Note: the PDK is modified. The flow below ran on IHP SG13G2 with a modified .lib file, in which the cells' delays, pin capacitances and power were randomly rescaled. The results are therefore not those of the original IHP SG13G2. The other PDK files (.lef, .gds, wire RC) are unchanged.

$ cat src/rtl/fetch_prefetch_stage_if.sv
// Fetch-stage bus: IMem request/response, EX redirect and the decode handshake.
interface fetch_prefetch_stage_if #(
    parameter int unsigned XLEN = 32
);
    logic            imem_req;
    logic [XLEN-1:0] imem_addr;
    logic [31:0]     imem_rdata;
    logic            redirect_valid;
    logic [XLEN-1:0] redirect_pc;
    logic            dec_ready;
    logic            if_valid;
    logic [XLEN-1:0] if_pc;
    logic [31:0]     if_instr;

    modport master (
        output imem_req, imem_addr,
        input  imem_rdata,
        input  redirect_valid, redirect_pc,
        input  dec_ready,
        output if_valid, if_pc, if_instr
    );

    modport slave (
        input  imem_req, imem_addr,
        output imem_rdata,
        output redirect_valid, redirect_pc,
        output dec_ready,
        input  if_valid, if_pc, if_instr
    );
endinterface

$ cat src/rtl/fetch_prefetch_stage.sv
// Instruction-fetch front end: PC, 1-cycle IMem request, prefetch FIFO, redirect squash.
// Optional performance counters are built when FETCH_PERF_CNT_EN is defined.
module fetch_prefetch_stage #(
    parameter int unsigned     XLEN      = 32,
    parameter logic [XLEN-1:0] RESET_PC  = '0,
    parameter int unsigned     BUF_DEPTH = 2
) (
    input  logic clock,
    input  logic reset,
    fetch_prefetch_stage_if.master bus
`ifdef FETCH_PERF_CNT_EN
    ,
    output logic [31:0] perf_fetched,
    output logic [31:0] perf_stalls,
    output logic [31:0] perf_squashed
`endif
);

    localparam logic [31:0] NOP   = 32'h0000_0013;
    localparam int unsigned PTR_W = (BUF_DEPTH > 1) ? $clog2(BUF_DEPTH) : 1;
    localparam int unsigned CNT_W = PTR_W + 1;
    localparam int unsigned OCC_W = CNT_W + 1;

    logic [XLEN-1:0]  pc_mem    [BUF_DEPTH];
    logic [31:0]      instr_mem [BUF_DEPTH];
    logic [PTR_W-1:0] head_q;
    logic [PTR_W-1:0] tail_q;
    logic [CNT_W-1:0] count_q;
    logic             inflight_q;
    logic [XLEN-1:0]  inflight_pc_q;
    logic [XLEN-1:0]  fetch_pc_q;
    logic [XLEN-1:0]  last_pc_q;

    logic             head_valid_c;
    logic             pop_c;
    logic             wr_c;
    logic             issue_c;
    logic [OCC_W-1:0] occ_c;
    logic [XLEN-1:0]  target_c;
    logic [XLEN-1:0]  addr_c;
    logic             if_valid_c;
    logic [XLEN-1:0]  if_pc_c;
    logic [31:0]      if_instr_c;

    // Handshake, issue decision and head presentation
    always_comb begin
        head_valid_c = 1'b0;
        pop_c        = 1'b0;
        wr_c         = 1'b0;
        issue_c      = 1'b0;
        occ_c        = '0;
        target_c     = '0;
        addr_c       = fetch_pc_q;
        if_valid_c   = 1'b0;
        if_pc_c      = '0;
        if_instr_c   = NOP;

        head_valid_c = (count_q != '0);
        target_c     = bus.redirect_pc & ~XLEN'(3);
        pop_c        = !reset && head_valid_c && bus.dec_ready && !bus.redirect_valid;
        // The response of a squashed request is dropped on the redirect cycle.
        wr_c         = !reset && inflight_q && !bus.redirect_valid;
        occ_c        = OCC_W'(count_q) + OCC_W'(inflight_q) - OCC_W'(pop_c);
        issue_c      = !reset && (bus.redirect_valid || (occ_c < OCC_W'(BUF_DEPTH)));
        addr_c       = bus.redirect_valid ? target_c : fetch_pc_q;

        if (!reset) begin
            if_valid_c = head_valid_c;
            if_pc_c    = head_valid_c ? pc_mem[head_q] : last_pc_q;
            if_instr_c = head_valid_c ? instr_mem[head_q] : NOP;
        end
    end

    assign bus.imem_req  = issue_c;
    assign bus.imem_addr = addr_c;
    assign bus.if_valid  = if_valid_c;
    assign bus.if_pc     = if_pc_c;
    assign bus.if_instr  = if_instr_c;

    // Control state: pointers, occupancy, outstanding request, PC
    always_ff @(posedge clock) begin
        if (reset) begin
            head_q        <= '0;
            tail_q        <= '0;
            count_q       <= '0;
            inflight_q    <= 1'b0;
            inflight_pc_q <= RESET_PC;
            fetch_pc_q    <= RESET_PC;
            last_pc_q     <= '0;
        end else begin
            if (head_valid_c) begin
                last_pc_q <= pc_mem[head_q];
            end
            inflight_q <= issue_c;
            if (issue_c) begin
                inflight_pc_q <= addr_c;
            end
            if (bus.redirect_valid) begin
                head_q     <= '0;
                tail_q     <= '0;
                count_q    <= '0;
                fetch_pc_q <= target_c + XLEN'(4);
            end else begin
                if (issue_c) begin
                    fetch_pc_q <= fetch_pc_q + XLEN'(4);
                end
                if (wr_c) begin
                    tail_q <= tail_q + PTR_W'(1);
                end
                if (pop_c) begin
                    head_q <= head_q + PTR_W'(1);
                end
                count_q <= count_q + CNT_W'(wr_c) - CNT_W'(pop_c);
            end
        end
    end

    // Entry storage carries no reset; occupancy alone decides validity
    always_ff @(posedge clock) begin
        if (wr_c) begin
            pc_mem[tail_q]    <= inflight_pc_q;
            instr_mem[tail_q] <= bus.imem_rdata;
        end
    end

    // The issue rule guarantees a free slot for every accepted response
    resp_never_full: assert property (@(posedge clock) disable iff (reset)
        !(wr_c && (count_q == CNT_W'(BUF_DEPTH))));

`ifdef FETCH_PERF_CNT_EN
    logic [32:0] squash_sum_c;

    always_comb begin
        squash_sum_c = '0;
        squash_sum_c = {1'b0, perf_squashed} + 33'(count_q) + 33'(inflight_q);
    end

    // Saturating event counters
    always_ff @(posedge clock) begin
        if (reset) begin
            perf_fetched  <= '0;
            perf_stalls   <= '0;
            perf_squashed <= '0;
        end else begin
            if (pop_c && (perf_fetched != '1)) begin
                perf_fetched <= perf_fetched + 32'(1);
            end
            if (if_valid_c && !bus.dec_ready && (perf_stalls != '1)) begin
                perf_stalls <= perf_stalls + 32'(1);
            end
            if (bus.redirect_valid) begin
                perf_squashed <= squash_sum_c[32] ? '1 : squash_sum_c[31:0];
            end
        end
    end
`endif

endmodule

$ cat src/flat_wrapper.sv
// flat-port wrapper written by rule: the top's interface ports become plain ports
module fetch_prefetch_stage_flat 
#(
    parameter int unsigned     XLEN      = 32,
    parameter logic [XLEN-1:0] RESET_PC  = '0,
    parameter int unsigned     BUF_DEPTH = 2
)
  (clock, reset, bus_imem_req, bus_imem_addr, bus_imem_rdata, bus_redirect_valid, bus_redirect_pc, bus_dec_ready, bus_if_valid, bus_if_pc, bus_if_instr);
  fetch_prefetch_stage_if #(.XLEN(XLEN)) bus_i ();
  input  logic clock;
  input  logic reset;
  output wire logic [$bits(bus_i.imem_req)-1:0] bus_imem_req;
  output wire logic [$bits(bus_i.imem_addr)-1:0] bus_imem_addr;
  input wire logic [$bits(bus_i.imem_rdata)-1:0] bus_imem_rdata;
  input wire logic [$bits(bus_i.redirect_valid)-1:0] bus_redirect_valid;
  input wire logic [$bits(bus_i.redirect_pc)-1:0] bus_redirect_pc;
  input wire logic [$bits(bus_i.dec_ready)-1:0] bus_dec_ready;
  output wire logic [$bits(bus_i.if_valid)-1:0] bus_if_valid;
  output wire logic [$bits(bus_i.if_pc)-1:0] bus_if_pc;
  output wire logic [$bits(bus_i.if_instr)-1:0] bus_if_instr;
  assign bus_imem_req = bus_i.imem_req;
  assign bus_imem_addr = bus_i.imem_addr;
  assign bus_i.imem_rdata = bus_imem_rdata;
  assign bus_i.redirect_valid = bus_redirect_valid;
  assign bus_i.redirect_pc = bus_redirect_pc;
  assign bus_i.dec_ready = bus_dec_ready;
  assign bus_if_valid = bus_i.if_valid;
  assign bus_if_pc = bus_i.if_pc;
  assign bus_if_instr = bus_i.if_instr;
  fetch_prefetch_stage #(.XLEN(XLEN), .RESET_PC(RESET_PC), .BUF_DEPTH(BUF_DEPTH)) u_core (.clock(clock), .reset(reset), .bus(bus_i));
endmodule
$ cat config.mk
export PLATFORM = ihp-sg13g2
export DESIGN_NAME = fetch_prefetch_stage_flat
export DESIGN_NICKNAME = d
export VERILOG_FILES = /design/src/rtl/fetch_prefetch_stage_if.sv /design/src/rtl/fetch_prefetch_stage.sv /design/src/flat_wrapper.sv
export SDC_FILE = /design/constraint.sdc
export NUM_CORES = 1
export LEC_CHECK = 0
export BUFFER_PORTS_ARGS = -buffer_cell sg13g2_buf_2
export CAP_MARGIN = 20
export CORE_ASPECT_RATIO = 1.1
export CORE_MARGIN = 22
export CORE_UTILIZATION = 45
export CTS_BUF_LIST = sg13g2_buf_16
export DETAILED_ROUTE_END_ITERATION = 16
export GPL_TIMING_DRIVEN = 1
export LIB_FILES = /design/modified/sg13g2_stdcell_typ_1p20V_25C.lib
export PLACE_DENSITY = 0.67
export SLEW_MARGIN = 40
export SYNTH_ARGS = -nofsm -noshare
export SYNTH_HDL_FRONTEND = slang
export SYNTH_SLANG_ARGS = --single-unit
export TNS_END_PERCENT = 1
$ cat constraint.sdc
create_clock -name clock -period 3.85 [get_ports clock]
set_input_delay 0 -clock clock [delete_from_list [all_inputs] [get_ports clock]]
set_output_delay 0 -clock clock [all_outputs]
set_load 0.01 [all_outputs]
$ cat ihp-sg13g2_excerpts/config.mk
# Excerpt of ihp-sg13g2/config.mk
# A value set with ?= is a default, which the design's own settings replace.
export DONT_USE_CELLS += \
sg13g2_lgcp_1 \
sg13g2_sighold \
sg13g2_slgcp_1 \
sg13g2_dfrbp_2
export MIN_ROUTING_LAYER    ?= Metal2
export MAX_ROUTING_LAYER    ?= Metal5
$ cat ihp-sg13g2_excerpts/tech.lef
# Excerpt of ihp-sg13g2/lef/sg13g2_tech.lef
LAYER Metal1
  TYPE ROUTING ;
  DIRECTION HORIZONTAL ;
  PITCH 0.42 ;
  WIDTH 0.16 ;
END Metal1
LAYER Metal2
  TYPE ROUTING ;
  DIRECTION VERTICAL ;
  PITCH 0.48 ;
  WIDTH 0.20 ;
END Metal2
LAYER Metal3
  TYPE ROUTING ;
  DIRECTION HORIZONTAL ;
  PITCH 0.42 ;
  WIDTH 0.20 ;
END Metal3
LAYER Metal4
  TYPE ROUTING ;
  DIRECTION VERTICAL ;
  PITCH 0.48 ;
  WIDTH 0.20 ;
END Metal4
LAYER Metal5
  TYPE ROUTING ;
  DIRECTION HORIZONTAL ;
  PITCH 0.42 ;
  WIDTH 0.20 ;
END Metal5
# Excerpt of ihp-sg13g2/lef/sg13g2_stdcell.lef
SITE CoreSite
  CLASS CORE ;
  SIZE 0.48 BY 3.78 ;
END CoreSite
$ cat ihp-sg13g2_excerpts/setRC.tcl
# Excerpt of ihp-sg13g2/setRC.tcl
# Resistance in kohm and capacitance in pF, per um of wire. Final timing uses extracted values instead.
set_layer_rc -layer Metal2 -resistance 2.53519E-03 -capacitance 1.69121E-04
set_layer_rc -layer Metal3 -resistance 1.54329E-03 -capacitance 1.82832E-04
set_layer_rc -layer Metal4 -resistance 6.31424E-04 -capacitance 1.66454E-04
set_layer_rc -layer Metal5 -resistance 6.84051E-04 -capacitance 8.57431E-05
set_wire_rc -signal -resistance 2.07259E-03 -capacitance 1.73072E-04
set_wire_rc -clock -resistance 2.48603E-03 -capacitance 1.44812E-04
$ cat ihp-sg13g2_excerpts/modified/cells.lib
/* modified .lib (not the original values) */
/* An excerpt, not the whole library; the values are the modified ones that the flow read. Cells:
   for some kinds of gate, the type with the most total area after synthesis of run 1. Some cells of
   the worst setup path after synthesis of run 1 are included. Delay tables are given for some arcs
   of that path, cut to the rows and columns near its slews and loads. Where several tables fit an
   arc's edges, the slowest sets its delay; tables that set no delay on this path are left out. The
   other tables are samples, cut to their first index points. Other cells, attributes and tables are
   omitted. */
/* /design/modified/sg13g2_stdcell_typ_1p20V_25C.lib (modified) */
library (sg13g2_stdcell_typ_1p20V_25C) {
  delay_model : table_lookup;
  capacitive_load_unit (1,pf);
  leakage_power_unit : "1pW";
  time_unit : "1ns";
  voltage_unit : "1V";
  nom_voltage : 1.2;
  power_lut_template (POWER_7x7ds1) {
    variable_1 : input_transition_time;
    variable_2 : total_output_net_capacitance;
  }
  lu_table_template (TIMING_DELAY_7x7ds1) {
    variable_1 : input_net_transition;
    variable_2 : total_output_net_capacitance;
  }
  power_lut_template (passive_POWER_7x1ds1) {
    variable_1 : input_transition_time;
  }
  cell (sg13g2_a21oi_1) {
    area : 9.072;
    cell_leakage_power : 135.083;
    pin (Y) {
      direction : "output";
      function : "!((A1*A2)+B1)";
      timing () {
        related_pin : "A2";
        timing_sense : negative_unate;
        timing_type : combinational;
        cell_fall (TIMING_DELAY_7x7ds1) {
          index_1 ("0.0186, 0.0966, 0.174");
          index_2 ("0.001, 0.0234");
          values ( \
            "0.0446009, 0.141008", \
            "0.0739757, 0.179095", \
            "0.093285, 0.212081" \
          );
        }
      }
    }
    pin (A1) {
      direction : "input";
      capacitance : 0.00382768;
      rise_capacitance : 0.00379212;
      fall_capacitance : 0.00386324;
    }
    pin (A2) {
      direction : "input";
      capacitance : 0.00387285;
      rise_capacitance : 0.00393169;
      fall_capacitance : 0.00381401;
    }
    pin (B1) {
      direction : "input";
      capacitance : 0.00365543;
      rise_capacitance : 0.00374498;
      fall_capacitance : 0.00356589;
    }
  }
  cell (sg13g2_and2_1) {
    area : 9.072;
    cell_leakage_power : 232.561;
    pin (X) {
      direction : "output";
      function : "(A*B)";
    }
    pin (A) {
      direction : "input";
      capacitance : 0.00289852;
      rise_capacitance : 0.00290058;
      fall_capacitance : 0.00289644;
    }
    pin (B) {
      direction : "input";
      capacitance : 0.00289118;
      rise_capacitance : 0.00295203;
      fall_capacitance : 0.00283032;
    }
  }
  cell (sg13g2_and4_1) {
    area : 14.5152;
    pin (X) {
      direction : "output";
      function : "(A*B*C*D)";
      timing () {
        related_pin : "A";
        timing_sense : positive_unate;
        timing_type : combinational;
        cell_rise (TIMING_DELAY_7x7ds1) {
          index_1 ("0.0966, 0.174");
          index_2 ("0.001, 0.0234");
          values ( \
            "0.159685, 0.252428", \
            "0.186952, 0.280713" \
          );
        }
      }
    }
    pin (A) {
      direction : "input";
      capacitance : 0.00270154;
      rise_capacitance : 0.0026863;
      fall_capacitance : 0.00271678;
    }
    pin (B) {
      direction : "input";
      capacitance : 0.0028452;
      rise_capacitance : 0.0028845;
      fall_capacitance : 0.00280589;
    }
    pin (C) {
      direction : "input";
      capacitance : 0.00283996;
      rise_capacitance : 0.00288987;
      fall_capacitance : 0.00279005;
    }
    pin (D) {
      direction : "input";
      capacitance : 0.00284903;
      rise_capacitance : 0.0029097;
      fall_capacitance : 0.00278835;
    }
  }
  cell (sg13g2_buf_1) {
    area : 7.2576;
    cell_leakage_power : 129.071;
    pin (X) {
      direction : "output";
      function : "A";
      timing () {
        related_pin : "A";
        timing_sense : positive_unate;
        timing_type : combinational;
        cell_fall (TIMING_DELAY_7x7ds1) {
          index_1 ("0.0186, 0.0966");
          index_2 ("0.001, 0.0234, 0.039");
          values ( \
            "0.0511174, 0.104654, 0.138491", \
            "0.0829169, 0.137872, 0.171772" \
          );
        }
      }
    }
    pin (A) {
      direction : "input";
      capacitance : 0.002535;
      rise_capacitance : 0.00256786;
      fall_capacitance : 0.00250214;
    }
  }
  cell (sg13g2_dfrbpq_1) {
    area : 48.9888;
    cell_leakage_power : 663.671;
    pin (Q) {
      direction : "output";
      function : "IQ";
      timing () {
        related_pin : "CLK";
        timing_sense : non_unate;
        timing_type : rising_edge;
        cell_rise (TIMING_DELAY_7x7ds1) {
          index_1 ("0.0186, 0.0966");
          index_2 ("0.001, 0.0234");
          values ( \
            "0.14537, 0.206047", \
            "0.180311, 0.241523" \
          );
        }
      }
    }
    pin (CLK) {
      direction : "input";
      capacitance : 0.00288047;
      rise_capacitance : 0.00308812;
      fall_capacitance : 0.0026382;
      internal_power () {
        rise_power (passive_POWER_7x1ds1) {
          index_1 ("0.0186, 0.0966");
          values ( \
            "0.0107154, 0.0103407" \
          );
        }
      }
    }
    pin (D) {
      direction : "input";
      capacitance : 0.0014764;
      rise_capacitance : 0.00146591;
      fall_capacitance : 0.00148691;
    }
    pin (RESET_B) {
      direction : "input";
      capacitance : 0.00529013;
      rise_capacitance : 0.00530045;
      fall_capacitance : 0.00528152;
    }
    ff (IQ,IQN) {
      clear : "RESET_B'";
      clocked_on : "CLK";
      next_state : "D";
    }
  }
  cell (sg13g2_inv_1) {
    area : 5.4432;
    cell_leakage_power : 66.1534;
    pin (Y) {
      direction : "output";
      function : "!(A)";
      timing () {
        related_pin : "A";
        timing_sense : negative_unate;
        timing_type : combinational;
        cell_rise (TIMING_DELAY_7x7ds1) {
          index_1 ("0.0186, 0.0966, 0.174");
          index_2 ("0.001, 0.0234");
          values ( \
            "0.0234438, 0.0967825", \
            "0.0454101, 0.145212", \
            "0.0563836, 0.183574" \
          );
        }
      }
    }
    pin (A) {
      direction : "input";
      capacitance : 0.00263805;
      rise_capacitance : 0.00268566;
      fall_capacitance : 0.00259045;
    }
  }
  cell (sg13g2_mux2_1) {
    area : 18.144;
    cell_leakage_power : 428.63;
    pin (X) {
      direction : "output";
      function : "(!S*A0)+(S*A1)";
      internal_power () {
        related_pin : "S";
        rise_power (POWER_7x7ds1) {
          index_1 ("0.0186, 0.0966, 0.174");
          index_2 ("0.001, 0.0234, 0.039");
          values ( \
            "0.0103475, 0.0107814, 0.0108128", \
            "0.0102434, 0.0106553, 0.0107218", \
            "0.0102078, 0.010539, 0.0106092" \
          );
        }
      }
    }
    pin (A0) {
      direction : "input";
      capacitance : 0.00316983;
      rise_capacitance : 0.00321823;
      fall_capacitance : 0.00312141;
    }
    pin (A1) {
      direction : "input";
      capacitance : 0.00328846;
      rise_capacitance : 0.00333667;
      fall_capacitance : 0.00324024;
    }
    pin (S) {
      direction : "input";
      capacitance : 0.00575735;
      rise_capacitance : 0.00581011;
      fall_capacitance : 0.00570459;
    }
  }
  cell (sg13g2_mux2_2) {
    area : 19.9584;
    pin (X) {
      direction : "output";
      function : "(!S*A0)+(S*A1)";
      timing () {
        related_pin : "A0";
        timing_sense : positive_unate;
        timing_type : combinational;
        cell_rise (TIMING_DELAY_7x7ds1) {
          index_1 ("0.0186, 0.0966, 0.174");
          index_2 ("0.001, 0.0468");
          values ( \
            "0.126016, 0.234867", \
            "0.178765, 0.288242", \
            "0.217085, 0.328861" \
          );
        }
      }
    }
    pin (A0) {
      direction : "input";
      capacitance : 0.00316017;
      rise_capacitance : 0.00320517;
      fall_capacitance : 0.00311516;
    }
    pin (A1) {
      direction : "input";
      capacitance : 0.00327781;
      rise_capacitance : 0.00332296;
      fall_capacitance : 0.00323265;
    }
    pin (S) {
      direction : "input";
      capacitance : 0.00574809;
      rise_capacitance : 0.005801;
      fall_capacitance : 0.00569515;
    }
  }
  cell (sg13g2_nand2_1) {
    area : 7.2576;
    cell_leakage_power : 110.494;
    pin (Y) {
      direction : "output";
      function : "!(A*B)";
    }
    pin (A) {
      direction : "input";
      capacitance : 0.00328996;
      rise_capacitance : 0.00333751;
      fall_capacitance : 0.00324241;
    }
    pin (B) {
      direction : "input";
      capacitance : 0.00339506;
      rise_capacitance : 0.00352947;
      fall_capacitance : 0.00326063;
    }
  }
  cell (sg13g2_nand4_1) {
    area : 10.8864;
    pin (Y) {
      direction : "output";
      function : "!(A*B*C*D)";
      timing () {
        related_pin : "D";
        timing_sense : negative_unate;
        timing_type : combinational;
        cell_fall (TIMING_DELAY_7x7ds1) {
          index_1 ("0.0186, 0.0966, 0.174");
          index_2 ("0.001, 0.0234");
          values ( \
            "0.0887632, 0.279152", \
            "0.11641, 0.310284", \
            "0.135355, 0.335377" \
          );
        }
      }
    }
    pin (A) {
      direction : "input";
      capacitance : 0.00327297;
      rise_capacitance : 0.00330882;
      fall_capacitance : 0.00323712;
    }
    pin (B) {
      direction : "input";
      capacitance : 0.00343179;
      rise_capacitance : 0.00354196;
      fall_capacitance : 0.00332161;
    }
    pin (C) {
      direction : "input";
      capacitance : 0.00345314;
      rise_capacitance : 0.0035778;
      fall_capacitance : 0.00332848;
    }
    pin (D) {
      direction : "input";
      capacitance : 0.00341925;
      rise_capacitance : 0.00355825;
      fall_capacitance : 0.00328026;
    }
  }
  cell (sg13g2_nor2_1) {
    area : 7.2576;
    cell_leakage_power : 77.9481;
    pin (Y) {
      direction : "output";
      function : "!(A+B)";
      internal_power () {
        related_pin : "B";
        rise_power (POWER_7x7ds1) {
          index_1 ("0.0186, 0.0966");
          index_2 ("0.001, 0.0234");
          values ( \
            "0.00234026, 0.00277798", \
            "0.00225287, 0.00251261" \
          );
        }
      }
    }
    pin (A) {
      direction : "input";
      capacitance : 0.00328393;
      rise_capacitance : 0.00325315;
      fall_capacitance : 0.00331471;
    }
    pin (B) {
      direction : "input";
      capacitance : 0.00315258;
      rise_capacitance : 0.00323219;
      fall_capacitance : 0.00307297;
    }
  }
  cell (sg13g2_nor4_1) {
    area : 10.8864;
    pin (Y) {
      direction : "output";
      function : "!(A+B+C+D)";
      timing () {
        related_pin : "C";
        timing_sense : negative_unate;
        timing_type : combinational;
        cell_rise (TIMING_DELAY_7x7ds1) {
          index_1 ("0.0186, 0.0966, 0.174");
          index_2 ("0.001, 0.0234");
          values ( \
            "0.0937261, 0.349966", \
            "0.116703, 0.374772", \
            "0.133005, 0.398273" \
          );
        }
      }
    }
    pin (A) {
      direction : "input";
      capacitance : 0.00322569;
      rise_capacitance : 0.00318859;
      fall_capacitance : 0.00326278;
    }
    pin (B) {
      direction : "input";
      capacitance : 0.00324324;
      rise_capacitance : 0.00323338;
      fall_capacitance : 0.00325309;
    }
    pin (C) {
      direction : "input";
      capacitance : 0.00321012;
      rise_capacitance : 0.00322506;
      fall_capacitance : 0.00319516;
    }
    pin (D) {
      direction : "input";
      capacitance : 0.0030592;
      rise_capacitance : 0.00315842;
      fall_capacitance : 0.00295999;
    }
  }
  cell (sg13g2_o21ai_1) {
    area : 9.072;
    cell_leakage_power : 238.083;
    pin (Y) {
      direction : "output";
      function : "!((A1+A2)*B1)";
      timing () {
        related_pin : "A1";
        timing_sense : negative_unate;
        timing_type : combinational;
        cell_rise (TIMING_DELAY_7x7ds1) {
          index_1 ("0.0186, 0.0966");
          index_2 ("0.001, 0.0234, 0.039");
          values ( \
            "0.0922413, 0.308605, 0.456758", \
            "0.131581, 0.353324, 0.501867" \
          );
        }
      }
    }
    pin (A1) {
      direction : "input";
      capacitance : 0.00455159;
      rise_capacitance : 0.00467664;
      fall_capacitance : 0.00442654;
    }
    pin (A2) {
      direction : "input";
      capacitance : 0.00450981;
      rise_capacitance : 0.00476218;
      fall_capacitance : 0.00425744;
    }
    pin (B1) {
      direction : "input";
      capacitance : 0.004333;
      rise_capacitance : 0.00445449;
      fall_capacitance : 0.00421151;
    }
  }
  cell (sg13g2_or2_1) {
    area : 9.072;
    cell_leakage_power : 220.598;
    pin (X) {
      direction : "output";
      function : "(A+B)";
      timing () {
        related_pin : "A";
        timing_sense : positive_unate;
        timing_type : combinational;
        cell_rise (TIMING_DELAY_7x7ds1) {
          index_1 ("0.0186, 0.0966");
          index_2 ("0.001, 0.0234, 0.039");
          values ( \
            "0.0631307, 0.137022, 0.185667", \
            "0.104754, 0.179231, 0.227936" \
          );
        }
      }
    }
    pin (A) {
      direction : "input";
      capacitance : 0.00232062;
      rise_capacitance : 0.00231174;
      fall_capacitance : 0.0023295;
    }
    pin (B) {
      direction : "input";
      capacitance : 0.00215929;
      rise_capacitance : 0.00220802;
      fall_capacitance : 0.00211055;
    }
  }
  cell (sg13g2_tiehi) {
    area : 7.2576;
    cell_leakage_power : 87.6798;
    pin (L_HI) {
      direction : "output";
      function : "1";
    }
  }
  cell (sg13g2_xnor2_1) {
    area : 14.5152;
    cell_leakage_power : 327.209;
    pin (Y) {
      direction : "output";
      function : "!(A^B)";
      timing () {
        related_pin : "B";
        timing_sense : positive_unate;
        timing_type : combinational;
        when : "A";
        cell_rise (TIMING_DELAY_7x7ds1) {
          index_1 ("0.0966, 0.174, 0.3294");
          index_2 ("0.001, 0.0234");
          values ( \
            "0.0792615, 0.133243", \
            "0.0961264, 0.150814", \
            "0.119948, 0.176608" \
          );
        }
      }
    }
    pin (A) {
      direction : "input";
      capacitance : 0.00562179;
      rise_capacitance : 0.00565498;
      fall_capacitance : 0.0055886;
    }
    pin (B) {
      direction : "input";
      capacitance : 0.00508831;
      rise_capacitance : 0.00510961;
      fall_capacitance : 0.00506701;
    }
  }
}
(results with the modified .lib)
Use of the excerpt's cells after synthesis of run 1
- instances and area (cell ; number ; total area (um2)):
    dfrbpq_1 ; 222 ; 10875.5
    mux2_1 ; 170 ; 3084.5
    nor2_1 ; 98 ; 711.2
    a21oi_1 ; 59 ; 535.2
    buf_1 ; 66 ; 479.0
    o21ai_1 ; 41 ; 372.0
    xnor2_1 ; 17 ; 246.8
    inv_1 ; 43 ; 234.1
    nand2_1 ; 25 ; 181.4
    mux2_2 ; 9 ; 179.6
    and2_1 ; 13 ; 117.9
    nand4_1 ; 7 ; 76.2
    nor4_1 ; 6 ; 65.3
    or2_1 ; 2 ; 18.1
    and4_1 ; 1 ; 14.5
    tiehi ; 1 ; 7.3
    other types (20) ; 176 ; 1967.5
    total ; 956 ; 19166.1

Cell delays on the worst setup path before layout of run 1
Ideal clock, no wire load.
- path type: register to register
- clock arrival at the launching flip-flop: 0.0000 ns
- arcs (cell ; timing arc ; edges ; input slew (ns) ; load (pF) ; arc delay (ns)):
    dfrbpq_1 ; CLK to Q ; rise to rise ; 0.0000 ; 0.0079 ; 0.1556
    mux2_2 ; A0 to X ; rise to rise ; 0.0405 ; 0.0026 ; 0.1446
    buf_1 ; A to X ; rise to rise ; 0.0388 ; 0.0312 ; 0.1416
    and4_1 ; A to X ; rise to rise ; 0.1313 ; 0.0036 ; 0.1826
    nand4_1 ; D to Y ; rise to fall ; 0.0474 ; 0.0025 ; 0.1118
    buf_1 ; A to X ; fall to fall ; 0.0729 ; 0.0203 ; 0.1202
    buf_1 ; A to X ; fall to fall ; 0.0692 ; 0.0332 ; 0.1475
    nor4_1 ; C to Y ; fall to rise ; 0.1060 ; 0.0051 ; 0.1662
    xnor2_1 ; B to Y ; rise to rise ; 0.1498 ; 0.0039 ; 0.0980
    a21oi_1 ; A2 to Y ; rise to fall ; 0.0663 ; 0.0015 ; 0.0648
- data arrival time: 1.3330 ns
- required time: 3.7286 ns
- slack: 2.3956 ns

(results with the modified .lib)
==> results of run 1 <==
placed cells by master (no fill, tap or decap), types with 2 or more instances in the layout:
master         instances
a21o_1                 6
inv_1                 43
buf_2                161
nand3b_1               3
nand2_1               25
xnor2_1               17
nor2b_1               34
o21ai_1               41
a21oi_1               59
dlygate4sd3_1         34
nand2b_1              11
a22oi_1               31
or2_1                  2
nor2_1                98
nand3_1               16
and2_1                13
tielo                  2
tiehi                222
nor3_1                40
and3_1                 4
xor2_1                 6
buf_1                 86
nand4_1                7
mux2_2                 9
mux2_1               170
a221oi_1               6
dfrbpq_1             222
buf_16                33
nor4_1                 6
inv_2                  2
through the flow:
stage / cell area, um^2 / cells / utilization, % / total power, mW / setup slack (ps)
2_1_floorplan: 20800 / 1178 / - / 3.93 / 2400
3_3_place_gp: 22100 / 1347 / 52.2 / 4.07 / 1660
3_5_place_dp: 22100 / 1347 / 52.2 / 4.09 / 1650
4_1_cts: 24200 / 1415 / 57.1 / 6.20 / 1640
5_1_grt: 24200 / 1415 / 57.1 / 6.36 / 1380
6_report: 24200 / 1415 / 57.1 / 6.17 / 1550
metal layers:
layer   vias up  part of all wire (%)
Metal2     3205                    52
Metal4        0                  0.36
Metal5        -                     0
Metal3       47                    48
Metal1     4157                     -
worst min-delay path by stage:
stage | from | to | slack, ps | cells past startpoint
floorplan | bus_dec_ready | u_core.count_q[1] | 80 | 1
global placement | bus_dec_ready | u_core.count_q[1] | 190 | 2
detailed placement | reset | u_core.inflight_pc_q[30] | 190 | 2
CTS | bus_redirect_pc[2] | u_core.fetch_pc_q[2] | 3 | 3
global route | bus_redirect_pc[2] | u_core.fetch_pc_q[2] | 20 | 3
finish | bus_redirect_pc[2] | u_core.fetch_pc_q[2] | 40 | 3
sequential cells by signal, summed over array words and instances, names as in the netlist, named ones only:
register and flops:
u_core.inflight_q 1, u_core.tail_q 1, u_core.head_q 1, u_core.last_pc_q 32, u_core.fetch_pc_q 30, u_core.count_q 2, u_core.pc_mem 60, u_core.instr_mem 64
u_core.inflight_pc_q 30
report_power, final:
| group | switching, mW | internal [mW] |
|---|---|---|
| clock | 0.694 | 1.39 |
| combinational | 0.244 | 0.338 |
| sequential | 0.106 | 3.40 |
cell families (layout without fill, tap and decap cells):
group / Yosys count / count (layout) / share of synthesized area [%]
XOR/XNOR: 23 / 23 / 1.74
other: 2 / 224 / 0.0757
AO/OA/AOI/OAI: 143 / 143 / 7.34
buffers and inverters: 123 / 360 / 5.31
AND/OR/NAND/NOR: 264 / 264 / 11.8
multiplexers: 179 / 179 / 17.0
flip-flops: 222 / 222 / 56.7
synth_stat cells, drive strengths merged:
cell type and instances:
dfrbpq 222, mux2 179, nor2 98, buf 78, a21oi 59, inv 45, o21ai 41, nor3 40
nor2b 34, a22oi 31, nand2 25, xnor2 17, nand3 16, and2 13, nand2b 11, nand4 7
nor4 7, a21o 6, a221oi 6, xor2 6, and3 4, nand3b 3, or2 2, or3 2
and4 1, or4 1, tiehi 1, tielo 1
what timing repair did:
item / in CTS / in global routing
endpoints found under the hold margin: 68 / 0
hold buffers: 34 / 0
setup endpoints to repair: 0 / 0
tightest hold or removal path: stages:
cell    delay, ps
buf_2          80
mux2_1        140
nor2_1         30
area by class of cell:
class,instances,area [um^2]
Tie cell,224,1630
Clock inverter,1,7.26
Timing Repair Buffer,281,2640
Fill cell,2207,18100
Multi-Input combinational cell,609,7260
Inverter,45,252
Clock buffer,33,1500
Sequential cell,222,10900
==> impl_metrics.toml, run 1 <==
[status]
outcome = "finished, final reports clean"

[sta]
final_max_slew_viol_count = 0
fin_tns_setup_ps = 0
period_needed_ps = 2300
drv_fanout = 0
timing.hold.ws_ps = 38.6
final-setup-viol-count = 0
rsz0062_at_grt = "false"
slew_headroom_pct = 78.4
tightest_slew_ps = 541
fmax_mhz = 435
timing.final.crit_share_pct = 59.7
fin_skew_ps = 6.74
hold_violations = 0

[floorplanning]
dieArea_mm2 = 0.0627
coreArea_mm2 = 0.0423
pin_count = 166
start_util_pct = 45.3
die_y_um = 260
rows = 57
tap-cell-count = 0
die_w_um = 241

[logic_synthesis]
synth_top_area_share_pct = 56.7
avgSynthCellArea_um2 = 20.0
synth_warnings = 1
yosysUniqueCellTypes = 36
synthCells = 956
ys_ff_latch = 222
syn_area_mm2 = 0.0192
synth_top_area_cell = "dfrbpq_1"
synth.area.top_cells = "dfrbpq_1 (57%), mux2_1 (16%), nor2_1 (3.7%)"
ys_seq_area_share_pct = 56.7

[route]
vias = 7409
metal4_length_um = 127
drtAntennaViolNets = 0
wl_per_cell_um = 24.6
drc_errors = 0
routed_wl_um = 34900
drtPass1Iterations = 4
drt_iter0_markers = 271
dr_wl_metal3_um = 16600
via_per_inst = 5.24
wl_metal2_um = 18100

[placement]
port_buffers = 161
hpwl_um = 26900
place.gp.congestion = 0.562

[cts]
htreeDepth = 2
ctsResizeCount = 0
clk_path_buf_depth = 3
cts_sinks = 222
cts_buffers = 33
cts.clk_slew.worst_paths_ps = 30
clk_latency_ps = 250
cts-root-buf = "buf_16"
postCtsSetupRepairBufs = 0
tritoncts = "done"

[setup_path]
crit_path_start_kind = "flop"
path_depth = 7
worstPathCellList = "nand2_1 > o21ai_1 > nand4_1 > buf_1 > nor3_1 > o21ai_1 > a221oi_1"
crit_end = "u_core.fetch_pc_q[23]"
max_stage_delay_ps = 620
cp_slowest_cell = "nand4_1"
cp.required_ps = 3960
cpMostUsedCell = "o21ai_1"
regToRegEndpoint = "u_core.fetch_pc_q[23]"
critPathMaxFanout = 7
endpoint_kind = "flop"
r2r_start = "u_core.fetch_pc_q[2]"
crit_type = "flop to flop"
critPathBufInv = 1
r2r_slack_ps = 1550
rr_worst_depth = 7
crit_start = "u_core.fetch_pc_q[2]"
crit_family = "simple AND/OR/NAND/NOR gates"
arrival_ps = 2410

[cells_and_area]
final_layout_size_suffix_gt1_share_pct = 14.7
area_delta_synth_final_pct = 26.0
nNetsFinal = 1484
num_antenna_cells = 0

[global_route]
grt_max_degree = 9
grt.busiest_layer = "Metal2"
grt_util_metal4_pct = 0
grt_usage_pct = 7.32
grtUsagemetal3_pct = 12.6
antenna_found_initial = 0
first_global_vias = 8217
overflow = 0
grt_pass1_wl_um = 54200
use_metal2_pct = 17.0

[pwr]
ir_drop_uv = 4070
power_leakage_nw = 1900
power_density_mw_per_mm2 = 255

[min_path]
hp-class = "primary input to flop"

[run]
drv_cap = 0
No activity file was read; power rests on OpenSTA's default activity.
==> inputs of run 2 (changes only) <==
--- a/config.mk
+++ b/config.mk
@@ -5,6 +5,7 @@
 export SDC_FILE = /design/constraint.sdc
 export NUM_CORES = 1
 export LEC_CHECK = 0
+export ABC_AREA = 1
 export BUFFER_PORTS_ARGS = -buffer_cell sg13g2_buf_2
 export CAP_MARGIN = 20
 export CORE_ASPECT_RATIO = 1.1
==> constraint.sdc (replaced) <==
create_clock -name clock -period 2.2 [get_ports clock]
set_input_delay 0 -clock clock [delete_from_list [all_inputs] [get_ports clock]]
set_output_delay 0 -clock clock [all_outputs]
set_load 0.01 [all_outputs]
(results with the modified .lib)
==> run 2 against run 1 <==
Against the previous run:
- the flow now finishes with violations (negative setup slack)
- clock power increased by 75%
- sequential power increased by 74%
- wire length increased by 2.0%
- clock-buffer cell count unchanged
- critical path depth increased by 12
- hold slack improved by 50 ps
- core utilization increased by 2.8 points
- register-to-register slack got worse by 1700 ps
- power increased by 76%
- via count increased by 16%
==> impl_metrics.toml, run 2 <==
[status]
outcome = "complete, but fails checks"
violations = "negative setup slack"

[logic_synthesis]
syn_area_mm2 = 0.0188
ys_seq_area_share_pct = 58.0
ys.flop_type = "dfrbpq_1"
synth_top_area_share_pct = 58.0
ys_ff_latch = 222
synthCells = 1141
synth.cells.most_frequent = "a21oi_1 (244), dfrbpq_1 (222), nor2_1 (156)"
avgSynthCellArea_um2 = 16.4
synth.area.top_cells = "dfrbpq_1 (58%), a21oi_1 (12%), nor2_1 (6.0%)"
yosysUniqueCellTypes = 29
synth_top_area_cell = "dfrbpq_1"
synth_warnings = 1
synth_most_common_cell = "a21oi_1"

[placement]
post-place-ws_ps = -282
hpwl_um = 27700
placed_cell_area_mm2 = 0.0225
port_buffers = 161
place.gp.congestion = 0.544
dp.cells = 1608

[floorplanning]
coreArea_mm2 = 0.0412
tap-cell-count = 0
die_y_um = 258
rows = 56
die_w_um = 239
start_util_pct = 45.6
dieArea_mm2 = 0.0616
pin_count = 166

[min_path]
whs_path_depth = 5
hp-class = "primary input to flop"

[route]
drt_iter0_markers = 305
vias = 8566
wl_per_cell_um = 21.1
drc_errors = 0
via_per_inst = 5.08
drtAntennaViolNets = 0
routed_wl_um = 35600
drtPass1Iterations = 4

[sta]
final-setup-viol-count = 5
fin_tns_setup_ps = -393
period_needed_ps = 2320
final_max_slew_viol_count = 0
fin_skew_ps = 6.86
setup_slack_ps = -123
hold_violations = 0
tightest_slew_ps = 312
rsz0062_at_grt = "true"
timing.final.crit_share_pct = 106
slew_headroom_pct = 87.6
drv_fanout = 0
timing.hold.ws_ps = 88.1
fmax_mhz = 430

[cells_and_area]
num_antenna_cells = 0
nNetsFinal = 1756
final_common_cell = "a21oi_1"
largest_reg_flops = 64
n_fill_cell = 2171
final_util_pct = 59.9
final_cell_mix = "a21oi_1 (244), tiehi (222), dfrbpq_1 (221)"
fin_cells = 1687
top_regs = "u_core.instr_mem x64, u_core.pc_mem x60, u_core.last_pc_q x32"
final_layout_size_suffix_gt1_share_pct = 14.9
regMostFlops = "u_core.instr_mem"
stdcell_area_mm2 = 0.0247
area_delta_synth_final_pct = 31.5

[pwr]
power_leakage_nw = 1700
ir_drop_uv = 5760
power_density_mw_per_mm2 = 440
total_power_mw = 10.8

[setup_path]
endpoint_kind = "flop"
cp.required_ps = 2340
rr_worst_depth = 19
critPathMaxFanout = 4
crit_type = "flop to flop"
arrival_ps = 2460
crit_path_start_kind = "flop"

[global_route]
antenna_found_initial = 0
first_global_vias = 9146
overflow = 0
grt_pass1_wl_um = 57100
grt_usage_pct = 7.70
grt_max_degree = 9

[cts]
clk_path_buf_depth = 3
cts_buffers = 33
cts_sinks = 222
clk_latency_ps = 250
cts.clk_slew.worst_paths_ps = 30
tritoncts = "done"
cts-root-buf = "buf_16"
htreeDepth = 2

[run]
drv_cap = 0
## run 2: critical path: stages (launching register included)
cell      delay (ps)
dfrbpq_1         170
nor2_1            50
nor2_2            70
nand2_2           80
nor3_2           100
nand4_1          160
nor3_2           130
nand3_1          150
nor3_2           100
nand3_1          130
nor3_2           120
nand3_1          160
nor3_2           110
nand3_1          150
nor3_2           160
nand3_1          130
xnor2_1           90
nor2b_2           40
nor2b_1           70
nor2b_2           30
## run 2: kinds of logic after synthesis
| family | after synthesis | synth area share [%] |
|---|---|---|
| buffers and inverters | 184 | 6.97 |
| xor gates and xnor gates | 26 | 2.01 |
| DFF | 222 | 58.0 |
| AOI/OAI and AO/OA | 332 | 16.4 |
| other | 2 | 0.0774 |
| muxes | 4 | 0.397 |
| and+or+nand+nor | 371 | 16.2 |
## run 2: area by class of cell
class | count | area (um^2) | share of cell area [%]
clock buffers | 33 | 1500 | 6.07
repair buffers | 377 | 3540 | 14.4
flip-flops and latches | 222 | 10900 | 44.1
multi-input cells | 733 | 6560 | 26.6
clock inverters | 1 | 7.26 | 0.0294
inverters | 97 | 543 | 2.20
tie cells | 224 | 1630 | 6.60
## run 2: timing repair
item | 4_1_cts | 5_1_grt
setup buffers | 9 | 3
endpoints found under the hold margin | 67 | 0
hold buffers | 33 | 0
pin swaps | 10 | 10
setup endpoints to repair | 8 | 9
resized for setup | 0 | 3
## run 2: final timing paths
| path | end | startpoint | slack (ps) |
|---|---|---|---|
| worst max-delay path | u_core.fetch_pc_q[30] | u_core.fetch_pc_q[3] | -120 |
| worst min-delay path | u_core.head_q | bus_dec_ready | 90 |
| worst max register to register | u_core.fetch_pc_q[30] | u_core.fetch_pc_q[3] | -120 |
| worst min register to register | u_core.last_pc_q[1] | u_core.last_pc_q[1] | 260 |
## run 2: layer usage
metal   global-route usage (%)  wire [um]  vias to the layer above
Metal1                       -          -                     4794
Metal2                    18.4      18700                     3702
Metal3                    13.0      16500                       68
Metal4                       0        318                        2
Metal5                       0          0                        -
## run 2: where the power goes
group | switching [mW] | internal [mW] | total (mW)
Sequential | 0.170 | 5.95 | 6.12
Clock | 1.21 | 2.43 | 3.63
Combinational | 0.580 | 0.515 | 1.10
==> inputs of run 3 (changes only) <==
--- a/config.mk
+++ b/config.mk
@@ -5,10 +5,10 @@
 export SDC_FILE = /design/constraint.sdc
 export NUM_CORES = 1
 export LEC_CHECK = 0
-export ABC_AREA = 1
+export ABC_AREA = 0
 export BUFFER_PORTS_ARGS = -buffer_cell sg13g2_buf_2
 export CAP_MARGIN = 20
-export CORE_ASPECT_RATIO = 1.1
+export CORE_ASPECT_RATIO = 0.75
 export CORE_MARGIN = 22
 export CORE_UTILIZATION = 45
 export CTS_BUF_LIST = sg13g2_buf_16
(results with the modified .lib)
==> run 3 against run 2 <==
Against the previous run:
- the flow now finishes without violations
- critical path depth shrank 10
- maximum frequency grew 35%
- clock-buffer cell count is the same
- combinational power shrank 6%
- worst setup slack gained 600 ps
- sequential share of layout area grew 0.66 points
- via count shrank 12%
- power shrank 0.33%
- largest power group unchanged
==> impl_metrics.toml, run 3 (synthesized netlist as in run 1, its figures left out) <==
[status]
outcome = "finished, final reports clean"

[route]
drtAntennaViolNets = 0
via_per_inst = 5.30
drt_iter0_markers = 244
drc_errors = 0
drtPass1Iterations = 4
wl_per_cell_um = 25.0
vias = 7562
routed_wl_um = 35700

[sta]
timing.final.crit_share_pct = 78.1
fin_skew_ps = 7.02
fin_tns_setup_ps = 0
slew_headroom_pct = 80.1
final-setup-viol-count = 0
final_max_slew_viol_count = 0
period_needed_ps = 1720
drv_fanout = 0
tightest_slew_ps = 499
rsz0062_at_grt = "false"
hold_violations = 0
fmax_mhz = 582

[setup_path]
crit_start = "u_core.count_q[1]"
r2r_start = "u_core.fetch_pc_q[10]"
crit_path_start_kind = "flop"
critPathMaxFanout = 8
crit_family = "buffers and inverters"
critPathBufInv = 6
max_stage_delay_ps = 210
worstPathCellList = "buf_1 > nor2_1 > or2_1 > inv_1 > buf_2 > buf_1 > a22oi_1 > inv_1 > buf_2"
cp.required_ps = 2200
endpoint_kind = "primary output"
crit_type = "flop to primary output"
arrival_ps = 1720
cp_slowest_cell = "or2_1"

[global_route]
antenna_found_initial = 0
grt_util_metal4_pct = 0
grt_max_degree = 9
grtUsagemetal3_pct = 12.9
grt_usage_pct = 7.39
grt.busiest_layer = "Metal2"
first_global_vias = 8171
grt_pass1_wl_um = 54800
overflow = 0
use_metal2_pct = 17.1

[run]
drv_cap = 0

[cells_and_area]
fin_cells = 1426
final_cell_mix = "dfrbpq_1 (222), tiehi (222), buf_2 (171)"
multi_input_area_mm2 = 0.00726
nNetsFinal = 1495
area_delta_synth_final_pct = 26.7
regMostFlops = "u_core.instr_mem"
n_fill_cell = 2240
final_layout_size_suffix_gt1_share_pct = 15.6
final_util_pct = 57.4
top_regs = "u_core.instr_mem x64, u_core.pc_mem x60, u_core.last_pc_q x32"
num_antenna_cells = 0
largest_reg_flops = 64
stdcell_area_mm2 = 0.0243
seqCellArea_mm2 = 0.0109

[cts]
hold_buffers = 33
cts_sinks = 222
postCtsSetupRepairBufs = 0
cts.clk_slew.worst_paths_ps = 20
cts_buffers = 33
cts-root-buf = "buf_16"
ctsResizeCount = 0
htreeDepth = 2
clk_latency_ps = 250
clk_path_buf_depth = 3
tritoncts = "done"

[pwr]
power_leakage_nw = 1870
power_density_mw_per_mm2 = 445
total_power_mw = 10.8
ir_drop_uv = 7570

[min_path]
hp-class = "primary input to flop"
min_from = "bus_redirect_pc[3]"

[placement]
port_buffers = 161
dp.cells = 1359
placed_cell_area_mm2 = 0.0222
place.gp.congestion = 0.547
hpwl_um = 28000

[floorplanning]
die_y_um = 223
rows = 47
pin_count = 166
start_util_pct = 45.3
die_w_um = 282
dieArea_mm2 = 0.0629
tap-cell-count = 0
coreArea_mm2 = 0.0423
==> run 3: cell types whose count changed in the layout (fill, tap and decap cells not counted), sizes merged, moves of 8 or more <==
cell,delta
nor2b,-23
mux2,+175
xnor2,-8
a21oi,-187
nand3,-22
nor3,+29
inv,-52
nand2b,-25
nand2,-40
nor2,-62
buf,-85
and2,+11
o21ai,-20
==> run 3: stage by stage <==
stage | setup slack, ps | hold WS (ps)
floorplan | 746 | 81.8
global placement | 443 | 202
detailed placement | 397 | 204
CTS | 382 | 12.8
global route | 247 | 27.4
finish | 482 | 43.9
==> run 3: path summary, 6_finish.rpt <==
kind / to / cells past startpoint / slack, ps
worst max-delay path: bus_if_pc[8] / 9 / 480
worst max register to register: u_core.fetch_pc_q[23] / 8 / 560
worst min register to register: u_core.last_pc_q[0] / 1 / 260
worst min-delay path: u_core.fetch_pc_q[3] / 4 / 40
==> run 3: worst min-delay path, delay by kind of cell <==
family        cells  cell delay [ps]
simple gates      2              120
xor+xnor          1               60
buf+inv           1               80
==> run 3: final cells by class <==
type                    instances  share of cell area, %
inverters                      45                   1.04
repair buffers                292                   11.4
tie cells                     224                   6.70
clock inverters                 1                 0.0299
flip-flops and latches        222                   44.8
multi-input cells             609                   29.9
clock buffers                  33                   6.16
==> run 3: where the power goes <==
group	internal, mW	switching [mW]
sequential	5.95	0.190
combinational	0.594	0.435
clock	2.43	1.21
total	8.97	1.84
==> run 3: per-layer routing <==
| metal | share of wire [%] | routed length, um | vias up |
|---|---|---|---|
| Metal1 | - | - | 4182 |
| Metal2 | 51 | 18300 | 3335 |
| Metal3 | 48 | 17100 | 45 |
| Metal4 | 0.52 | 186 | 0 |
| Metal5 | 0 | 0 | - |
